File: config.mk
export PLATFORM = ihp-sg13g2
export DESIGN_NAME = counter_sequencer
export DESIGN_NICKNAME = d
export VERILOG_FILES = /design/src/rtl/counter_sequencer_pkg.sv /design/src/rtl/counter_datapath.sv /design/src/rtl/counter_sequencer.sv
export SDC_FILE = /design/constraint.sdc
export NUM_CORES = 1
export LEC_CHECK = 0
export BUFFER_PORTS_ARGS = -buffer_cell sg13g2_buf_1
export CORE_MARGIN = 22
export CORE_UTILIZATION = 40
export CTS_CLUSTER_SIZE = 4
export DETAILED_ROUTE_END_ITERATION = 7
export PLACE_DENSITY_LB_ADDON = 0.1
export SETUP_SLACK_MARGIN = 0.5
export SYNTH_ARGS = -nofsm -noshare
export SYNTH_HDL_FRONTEND = slang
export SYNTH_HIERARCHICAL = 1
export SYNTH_SLANG_ARGS = --single-unit
File: constraint.sdc
create_clock -name CLK -period 2.1 [get_ports CLK]
set_input_delay 0.42 -clock CLK [delete_from_list [all_inputs] [get_ports CLK]]
set_output_delay 0.42 -clock CLK [all_outputs]
set_load 0.02 [all_outputs]
File: src/rtl/counter_sequencer_pkg.sv
// Shared encodings for the counter run-control sequencer.
package counter_sequencer_pkg;

    typedef enum logic [1:0] {
        ST_IDLE = 2'd0,
        ST_RUN  = 2'd1,
        ST_DONE = 2'd2
    } state_e;

    localparam logic MODE_ONESHOT  = 1'b0;
    localparam logic MODE_PERIODIC = 1'b1;

endpackage

File: src/rtl/counter_datapath.sv
// WIDTH-bit adder + register; synchronous clear wins over enable.
module counter_datapath #(
    parameter int WIDTH = 8
) (
    input  logic             CLK,
    input  logic             RESETN,
    input  logic             CLR,
    input  logic             EN,
    output logic [WIDTH-1:0] O,
    output logic             COUT
);

    logic [WIDTH-1:0] o_q, o_d;
    logic [WIDTH:0]   sum_ext;

    assign sum_ext = {1'b0, o_q} + {{WIDTH{1'b0}}, 1'b1};

    always_comb begin
        o_d = o_q;
        if (CLR)
            o_d = '0;
        else if (EN)
            o_d = sum_ext[WIDTH-1:0];
    end

    always_ff @(posedge CLK or negedge RESETN) begin
        if (!RESETN)
            o_q <= '0;
        else
            o_q <= o_d;
    end

    assign O    = o_q;
    assign COUT = sum_ext[WIDTH];

endmodule

File: src/rtl/counter_sequencer.sv
// Start/stop, terminal count and one-shot/periodic control around counter_datapath.
module counter_sequencer
    import counter_sequencer_pkg::*;
#(
    parameter int WIDTH = 8
) (
    input  logic             CLK,
    input  logic             RESETN,
    input  logic             START,
    input  logic             STOP,
    input  logic             MODE,
    input  logic [WIDTH-1:0] PERIOD,
    output logic [WIDTH-1:0] COUNT,
    output logic             BUSY,
    output logic             TC,
    output logic             DONE
);

    state_e           state_q, state_d;
    logic [WIDTH-1:0] period_q, period_d;
    logic             mode_q, mode_d;
    logic             cnt_clr, cnt_en;
    logic             tc_hit;
    logic             go;
    logic             cout_unused;

    counter_datapath #(.WIDTH(WIDTH)) u_dp (
        .CLK    (CLK),
        .RESETN (RESETN),
        .CLR    (cnt_clr),
        .EN     (cnt_en),
        .O      (COUNT),
        .COUT   (cout_unused)
    );

    assign go     = START & ~STOP;
    assign tc_hit = (state_q == ST_RUN) && (COUNT == period_q);

    always_comb begin
        state_d  = state_q;
        period_d = period_q;
        mode_d   = mode_q;
        cnt_clr  = 1'b0;
        cnt_en   = 1'b0;
        case (state_q)
            ST_IDLE, ST_DONE: begin
                cnt_clr = 1'b1;
                state_d = ST_IDLE;
                if (go) begin
                    state_d  = ST_RUN;
                    period_d = PERIOD;
                    mode_d   = MODE;
                end
            end
            ST_RUN: begin
                if (STOP) begin
                    cnt_clr = 1'b1;
                    state_d = ST_IDLE;
                end else if (tc_hit) begin
                    // compare forces zero, so the adder never wraps
                    cnt_clr = 1'b1;
                    state_d = (mode_q == MODE_PERIODIC) ? ST_RUN : ST_DONE;
                end else begin
                    cnt_en = 1'b1;
                end
            end
            default: begin
                cnt_clr = 1'b1;
                state_d = ST_IDLE;
            end
        endcase
    end

    always_ff @(posedge CLK or negedge RESETN) begin
        if (!RESETN) begin
            state_q  <= ST_IDLE;
            period_q <= '0;
            mode_q   <= MODE_ONESHOT;
        end else begin
            state_q  <= state_d;
            period_q <= period_d;
            mode_q   <= mode_d;
        end
    end

    assign BUSY = (state_q == ST_RUN);
    assign TC   = tc_hit & ~STOP;
    assign DONE = (state_q == ST_DONE);

endmodule
==> impl_metrics.csv, run 1 <==
group,metric,value,unit
final_layout,final_common_cell,"buf_1",
cts,cts.repair.resized,0,
global_route,grt_overflow,0,
route,drtAntennaViolNets,0,
power,powerDensity,425,nW/um^2
synthesis,syn-instance-count,86,
flow_run,drv_cap,0,
worst_setup_path,rr_endpoint,"u_dp/O[6]",
cts,cts_buffers,5,
synthesis,syn-cell-area,1730,sq um
floorplanning,die_x,110,um
sta,hold_slack,0.268,ns
sta,rsz0062_at_grt,"no",
route,drt_first_iter_violations,11,
worst_setup_path,endpoint_kind,"primary output",
route,wl_metal3,1.27,mm
global_route,grt_pass1_vias,691,
floorplanning,die_y,110,um
final_layout,final_cell_mix,"buf_1, dfrbpq_1, nor2_1, mux2_1, xor2_1",
worst_setup_path,crit_start,"u_dp/O[2]",
cts,clockRootBuffer,"buf_2",
global_route,antenna_found_initial,0,
route,drc,0,
hold_path,hold_depth,1,
floorplanning,core,4190,sq um
sta,drv_fanout,0,
worst_setup_path,startpoint_type,"register",
sta,tightestPinTransition,0.212,ns
floorplanning,start_util,41.1,%
sta,slew_viol_final,0,
route,wl_metal2,1.35,mm
global_route,grt_max_degree,9,
sta,finalCritPeriodShare,70.1,%
cts,clock-sinks,19,
cts,cts_hold_buf,0,
sta,setup_slack,0.627,ns
place,numPortBuffers,23,
hold_path,worst_hold_path.endpoint,"state_q[1]",
sta,fin_setup_tns,0,ns
route,drt_first_pass_iters,2,
floorplanning,io_pins,24,
cts,htree_levels,2,
hold_path,hp-class,"register to register",
final_layout,nNetsFinal,131,
place,dp_hpwl,2.20,mm
worst_setup_path,critPathKind,"register to primary output",
final_layout,drive_above_1_share,8.55,%
synthesis,synth.avg_cell_area,20.1,sq um
floorplanning,taps,0,
route,drt_wl_total,2.62,mm
final_layout,fill_cells,261,
worst_setup_path,r2r-start,"u_dp/O[0]",
worst_setup_path,worstPathArrival,1.05,ns
power,p_total,831,uW
sta,setup_viol,0,
worst_setup_path,r2r_cells,7,
floorplanning,num_rows,17,
cts,clkSlewWorstSetupHoldPaths,0.06,ns
route,wire_per_inst,22.4,um
worst_setup_path,path_max_fanout,5,
sta,period_minus_slack,1.47,ns
floorplanning,dieArea,12000,sq um
cts,cts.path.max_buffers,2,
power,power.static_leakage,0.145,uW
power,vdd_drop_max,3320,uV
place,pre_cts_ws,0.753,ns
final_layout,insertedDiodeCount,0,
cts,worstSkewPairLatency,0.20,ns
sta,finalHoldViolations,0,
global_route,grtUsageTotal,3.43,%
place,gp_congestion,0.491,
sta,fmax,679,MHz
status,outcome,"complete, no violations",
final_layout,utilization,46.6,%
hold_path,hp-start,"mode_q",
synthesis,syn_nets,99,
sta,slew_headroom,91.5,%
sta,finClkSkew,0.00919,ns
worst_setup_path,rrSetupSlack,0.78,ns
worst_setup_path,cp_data_required_time,1.68,ns
global_route,grt_pass1_wl,4.31,mm
route,vias_per_cell,5.32,
cts,cts_tree,"done",
route,num_vias,622,
cts,cts_setup_buffers,0,
route,wl_metal4,0,um
synthesis,ys_warn_count,4,
final_layout,areaGrowthSynthToFinish,13.4,%
per-stage QoR:
| stage | std cells | instance area [sq um] |
|---|---|---|
| floorplan | 86 | 1730 |
| global placement | 111 | 1910 |
| detailed placement | 111 | 1910 |
| CTS | 117 | 1960 |
| global route | 117 | 1960 |
| finish | 117 | 1960 |
sequential cells by signal, indices dropped and copies added (netlist names):
signal,count
period_q,8
state_q,2
mode_q,1
u_dp/O,8
worst max path at each step:
stage | slack [ns] | cells past startpoint | to
3_5_place_dp | 0.75 | 6 | u_dp/O[6]
5_1_grt | 0.51 | 4 | TC
2_1_floorplan | 0.83 | 6 | u_dp/O[6]
6_report | 0.63 | 4 | TC
3_3_place_gp | 0.79 | 6 | u_dp/O[6]
4_1_cts | 0.59 | 4 | TC
critical path, cell delays in order, from the launching register on:
cell,delay [ns]
dfrbpq_1,0.23
xor2_1,0.12
nor4_2,0.18
and4_1,0.20
buf_1,0.13
power by group:
group	internal [uW]	total [uW]	switching (uW)
registers	563	589	26.0
clock network	48.7	125	76.3
logic	69.2	117	47.9
final cells by class:
type	instances	area (sq um)	share of cell area [%]
clock inverter	1	5.44	0.278
sequential	19	931	47.6
timing repair buffer	27	196	10.0
clock buffer	5	45.4	2.32
multi-input combinational	61	757	38.7
inverter	4	21.8	1.11
metal layers:
metal	global-route usage (%)	share of wire (%)	vias up
Metal1	-	-	364
Metal5	0	0	-
Metal2	7.62	51	258
Metal4	0	0	0
Metal3	6.25	49	0
Power figures use the tool's default switching activity.
==> inputs of run 2 (changes only) <==
--- a/config.mk
+++ b/config.mk
@@ -5,6 +5,7 @@
 export SDC_FILE = /design/constraint.sdc
 export NUM_CORES = 1
 export LEC_CHECK = 0
+export ABC_AREA = 1
 export BUFFER_PORTS_ARGS = -buffer_cell sg13g2_buf_1
 export CORE_MARGIN = 22
 export CORE_UTILIZATION = 40
==> constraint.sdc (replaced) <==
create_clock -name CLK -period 1.45 [get_ports CLK]
set_input_delay 0.29 -clock CLK [delete_from_list [all_inputs] [get_ports CLK]]
set_output_delay 0.29 -clock CLK [all_outputs]
set_load 0.02 [all_outputs]
==> impl_metrics.csv, run 2 <==
group,metric,value,unit
status,outcome,"complete, no violations",
global_route,grt_pass1_wl,5.39,mm
power,power.internal,1120,uW
worst_setup_path,critPathKind,"register to register",
route,drt_first_iter_violations,33,
worst_setup_path,r2r-start,"period_q[0]",
route,drt_first_pass_iters,4,
sta,fmax,806,MHz
cts,clockRootBuffer,"buf_2",
route,drt_wl_total,3.45,mm
worst_setup_path,rr_endpoint,"u_dp/O[4]",
worst_setup_path,path_max_fanout,3,
floorplanning,dieArea,12200,sq um
power,pwr-share-clk,14.1,%
cts,htree_levels,2,
floorplanning,taps,0,
final_layout,insertedDiodeCount,0,
worst_setup_path,endpoint,"u_dp/O[4]",
floorplanning,core,4260,sq um
cts,cts_buffers,5,
global_route,antenna_found_initial,0,
sta,period_minus_slack,1.24,ns
synthesis,syn-instance-count,107,
final_layout,final_cell_mix,"buf_1, buf_2, nor2_2, dfrbpq_2, nand2_2",
flow_run,drv_cap,0,
global_route,grt_overflow,0,
sta,drv_fanout,0,
floorplanning,start_util,41.7,%
worst_setup_path,rrSetupSlack,0.21,ns
floorplanning,die_x,111,um
cts,clkSlewWorstSetupHoldPaths,0.07,ns
final_layout,drive_above_1_share,46.0,%
final_layout,final_common_cell,"buf_1",
floorplanning,num_rows,17,
place,place_inst,132,
sta,fin_setup_tns,0,ns
worst_setup_path,endpoint_kind,"register",
cts,cts.path.max_buffers,2,
sta,setup_viol,0,
route,num_vias,799,
synthesis,ys_warn_count,4,
cts,cts_tree,"done",
sta,slew_viol_final,0,
worst_setup_path,r2r_cells,15,
power,vdd_drop_max,4910,uV
global_route,grt_pass1_vias,834,
sta,finClkSkew,0.0142,ns
final_layout,fill_cells,253,
synthesis,synth.avg_cell_area,16.6,sq um
place,numPortBuffers,23,
hold_path,hold_depth,3,
synthesis,syn_nets,120,
sta,tightestPinTransition,0.247,ns
power,powerDensity,608,nW/um^2
route,drtAntennaViolNets,0,
floorplanning,io_pins,24,
cts,worstSkewPairLatency,0.19,ns
hold_path,hp-class,"input pin to register",
final_layout,areaGrowthSynthToFinish,33.2,%
worst_setup_path,cp_data_required_time,1.52,ns
sta,rsz0062_at_grt,"yes",
power,power.static_leakage,0.128,uW
sta,slew_headroom,90.1,%
route,wire_per_inst,21.2,um
power,power_switching,318,uW
place,dp_hpwl,2.56,mm
route,drc,0,
worst_setup_path,crit_start,"period_q[0]",
power,swShare,22.1,%
final_layout,final_cell_count_no_fill,163,
floorplanning,die_y,111,um
sta,finalCritPeriodShare,85.5,%
global_route,grt_max_degree,9,
final_layout,nNetsFinal,175,
worst_setup_path,worstPathArrival,1.31,ns
place,gp_congestion,0.496,
worst_setup_path,startpoint_type,"register",
synthesis,syn-cell-area,1780,sq um
power,power_frac_seq,63.5,%
global_route,grtUsageTotal,4.14,%
route,vias_per_cell,4.90,
sta,finalHoldViolations,0,
power,comb_power_share,22.4,%
cts,clock-sinks,19,
[run 2: worst min path at each step]
| stage | end | slack [ns] | startpoint |
|---|---|---|---|
| 3_3_place_gp | state_q[1] | 0.27 | mode_q |
| 6_report | period_q[0] | 0.25 | PERIOD[0] |
| 2_1_floorplan | state_q[1] | 0.25 | mode_q |
| 5_1_grt | period_q[0] | 0.24 | PERIOD[0] |
| 4_1_cts | period_q[0] | 0.24 | PERIOD[0] |
| 3_5_place_dp | state_q[1] | 0.27 | mode_q |
[run 2: what timing repair did]
action                                  in CTS  in global routing
gates resized for setup                     26                 16
hold buffers                                 0                  0
pin swaps                                   11                  4
setup buffers                               18                  5
endpoints found under the setup margin      10                 18
hold endpoints to repair                     0                  0
gates cloned                                 0                  0
[run 2: power groups by stage]
stage	Sequential, uW	Combinational [uW]	Clock, uW
after detailed placement	918	242	0
after global placement	914	236	0
after CTS	913	301	210
after global routing	924	354	232
after floorplan	905	188	0
final	913	322	202
[run 2: stage by stage]
step / worst slack (ns) / util, % / power (uW) / instance area [sq um] / hold WS (ns)
after floorplan: 0.346 / - / 1090 / 1800 / 0.249
after global placement: 0.230 / 46.6 / 1150 / 1980 / 0.267
final: 0.210 / 55.6 / 1440 / 2370 / 0.254
after global routing: 0.114 / 55.6 / 1510 / 2370 / 0.237
after CTS: 0.201 / 53.5 / 1420 / 2280 / 0.244
after detailed placement: 0.161 / 46.6 / 1160 / 1980 / 0.270
[run 2: area by class of cell]
| class | count | area (sq um) | share of cell area (%) |
|---|---|---|---|
| Multi-Input combinational cell | 72 | 829 | 35.0 |
| Clock inverter | 1 | 5.44 | 0.230 |
| Sequential cell | 19 | 953 | 40.3 |
| Inverter | 15 | 109 | 4.60 |
| Clock buffer | 7 | 59.9 | 2.53 |
| Timing Repair Buffer | 49 | 410 | 17.3 |
[run 2: routing by layer]
layer	GRT usage, %	vias up	wire (um)
Metal4	0	2	49
Metal2	10.5	326	1950
Metal1	-	460	-
Metal5	0	-	14
Metal3	6.55	11	1440
[run 2: worst max-delay path, cell delays in order, from the launching register on]
cell and delay [ns]:
dfrbpq_2 0.22, inv_4 0.03, nor2_2 0.05, nor2_2 0.04, nand2_2 0.03, nor2_2 0.03
nand3_1 0.06, buf_2 0.09, nand2_2 0.06, inv_2 0.05, nand2_2 0.06, nor2b_2 0.08
nand2_2 0.09, buf_1 0.09, o21ai_1 0.09, nor2_1 0.05
==> inputs of run 3 (changes only) <==
==> constraint.sdc (replaced) <==
create_clock -name CLK -period 1.5 [get_ports CLK]
set_input_delay 0.3 -clock CLK [delete_from_list [all_inputs] [get_ports CLK]]
set_output_delay 0.3 -clock CLK [all_outputs]
set_load 0.02 [all_outputs]
==> impl_metrics.csv, run 3 (synthesized netlist as in run 2, its figures left out) <==
group,metric,value,unit
worst_setup_path,r2r-start,"period_q[0]",
sta,drv_fanout,0,
sta,finClkSkew,0.0119,ns
final_layout,final_cell_mix,"buf_1, dfrbpq_2, nor2_2, buf_2, nand2_2",
power,vdd_drop_max,2410,uV
cts,clockRootBuffer,"buf_2",
route,wire_per_inst,22.0,um
sta,rsz0062_at_grt,"yes",
worst_setup_path,path_max_fanout,2,
worst_setup_path,critPathBufInv,3,
final_layout,final_cell_count_no_fill,170,
global_route,grt_max_degree,9,
worst_setup_path,cp_data_required_time,1.20,ns
global_route,grtUsageTotal,4.22,%
floorplanning,die_x,111,um
final_layout,final_common_cell,"buf_1",
route,drtAntennaViolNets,0,
power,p_total,1400,uW
global_route,grt_overflow,0,
floorplanning,num_rows,17,
global_route,antenna_found_initial,0,
sta,fin_setup_tns,0,ns
floorplanning,dieArea,12200,sq um
sta,period_minus_slack,1.29,ns
power,powerDensity,576,nW/um^2
worst_setup_path,cp_cell_sequence,"inv_2 > nor2_2 > nor2_2 > nand2_1 > nor2_2 > nand3_1 > buf_1 > nor2_1 > buf_2",
worst_setup_path,endpoint,"TC",
sta,slew_headroom,90.3,%
worst_setup_path,crit_start,"period_q[0]",
final_layout,utilization,57.1,%
hold_path,hp-class,"input pin to register",
place,dp_hpwl,2.61,mm
worst_setup_path,endpoint_kind,"primary output",
floorplanning,start_util,41.7,%
worst_setup_path,startpoint_type,"register",
route,vias_per_cell,5.05,
worst_setup_path,slowest_stage,"dfrbpq_2",
worst_setup_path,worstPathArrival,0.99,ns
cts,cts_buffers,5,
final_layout,fill_cells,247,
route,drt_first_iter_violations,27,
worst_setup_path,critical_path_depth,9,
sta,fmax,772,MHz
cts,htree_levels,2,
floorplanning,die_y,111,um
global_route,grt_pass1_vias,861,
cts,worstSkewPairLatency,0.20,ns
worst_setup_path,crit_top_cell,"nor2_2",
power,power.static_leakage,0.125,uW
hold_path,hold_depth,3,
worst_setup_path,critical-path-max-stage-delay,0.21,ns
floorplanning,taps,0,
route,num_vias,858,
sta,finalCritPeriodShare,86.3,%
sta,tightestPinTransition,0.243,ns
final_layout,nNetsFinal,182,
route,drt_wl_total,3.75,mm
sta,slew_viol_final,0,
place,place_area,1980,sq um
worst_setup_path,cp_top_family,"simple AND/OR/NAND/NOR gates",
cts,clock-sinks,19,
sta,finalHoldViolations,0,
status,outcome,"complete, no violations",
worst_setup_path,rrSetupSlack,0.22,ns
cts,cts_tree,"done",
worst_setup_path,critPathKind,"register to primary output",
floorplanning,io_pins,24,
cts,clkSlewWorstSetupHoldPaths,0.07,ns
final_layout,design_area,2430,sq um
cts,cts.path.max_buffers,2,
place,numPortBuffers,23,
final_layout,insertedDiodeCount,0,
worst_setup_path,r2r_cells,16,
route,drc,0,
final_layout,areaGrowthSynthToFinish,36.9,%
place,gp_congestion,0.497,
sta,setup_viol,0,
final_layout,drive_above_1_share,41.2,%
cts,cts_hold_buf,0,
global_route,grt_pass1_wl,5.49,mm
worst_setup_path,rr_endpoint,"u_dp/O[4]",
place,place_inst,132,
floorplanning,core,4260,sq um
route,drt_first_pass_iters,4,
flow_run,drv_cap,0,
run 3: changes by cell type in the layout (fill, tap and decap cells not counted), sizes merged:
cell | previous run | this run
buf | 56 | 63
run 3: metal layers:
metal | wire length [um] | vias up | global-route usage, %
Metal1 | - | 472 | -
Metal2 | 2140 | 374 | 10.9
Metal3 | 1540 | 12 | 6.52
Metal4 | 71 | 0 | 0
Metal5 | 0 | - | 0
run 3: final cells by class:
class | count | area [sq um] | area share [%]
Sequential cell | 19 | 954 | 39.3
Multi-Input combinational cell | 72 | 829 | 34.1
Clock inverter | 1 | 5.44 | 0.224
Inverter | 15 | 99.8 | 4.10
Timing Repair Buffer | 56 | 483 | 19.9
Clock buffer | 7 | 59.9 | 2.46
run 3: stage by stage:
| step | setup WS [ns] | hold WS [ns] |
|---|---|---|
| floorplan | 0.396 | 0.249 |
| global placement | 0.270 | 0.267 |
| detailed placement | 0.190 | 0.272 |
| CTS | 0.225 | 0.248 |
| global route | 0.107 | 0.256 |
| finish | 0.205 | 0.257 |
run 3: what timing repair did:
item	CTS	global route
endpoints found under the hold margin	0	0
setup buffers	13	17
endpoints found under the setup margin	9	15
resized for setup	17	20
pin swaps	7	7
run 3: worst min-delay path by stage:
stage	start	end	slack, ns
final	PERIOD[0]	period_q[0]	0.26
after global routing	PERIOD[0]	period_q[0]	0.26
after global placement	mode_q	state_q[1]	0.27
after CTS	PERIOD[0]	period_q[0]	0.25
after floorplan	mode_q	state_q[1]	0.25
after detailed placement	mode_q	state_q[1]	0.27
run 3: worst register-to-register path: cells and delay by family (launching register included):
family / cells / stage delay, ns
DFF: 1 / 0.21
buffers and inverters: 4 / 0.25
and+or+nand+nor: 12 / 0.70
run 3: power by group:
group,internal (uW),switching (uW)
Clock,83.1,113
Sequential,833,48.9
Combinational,175,147
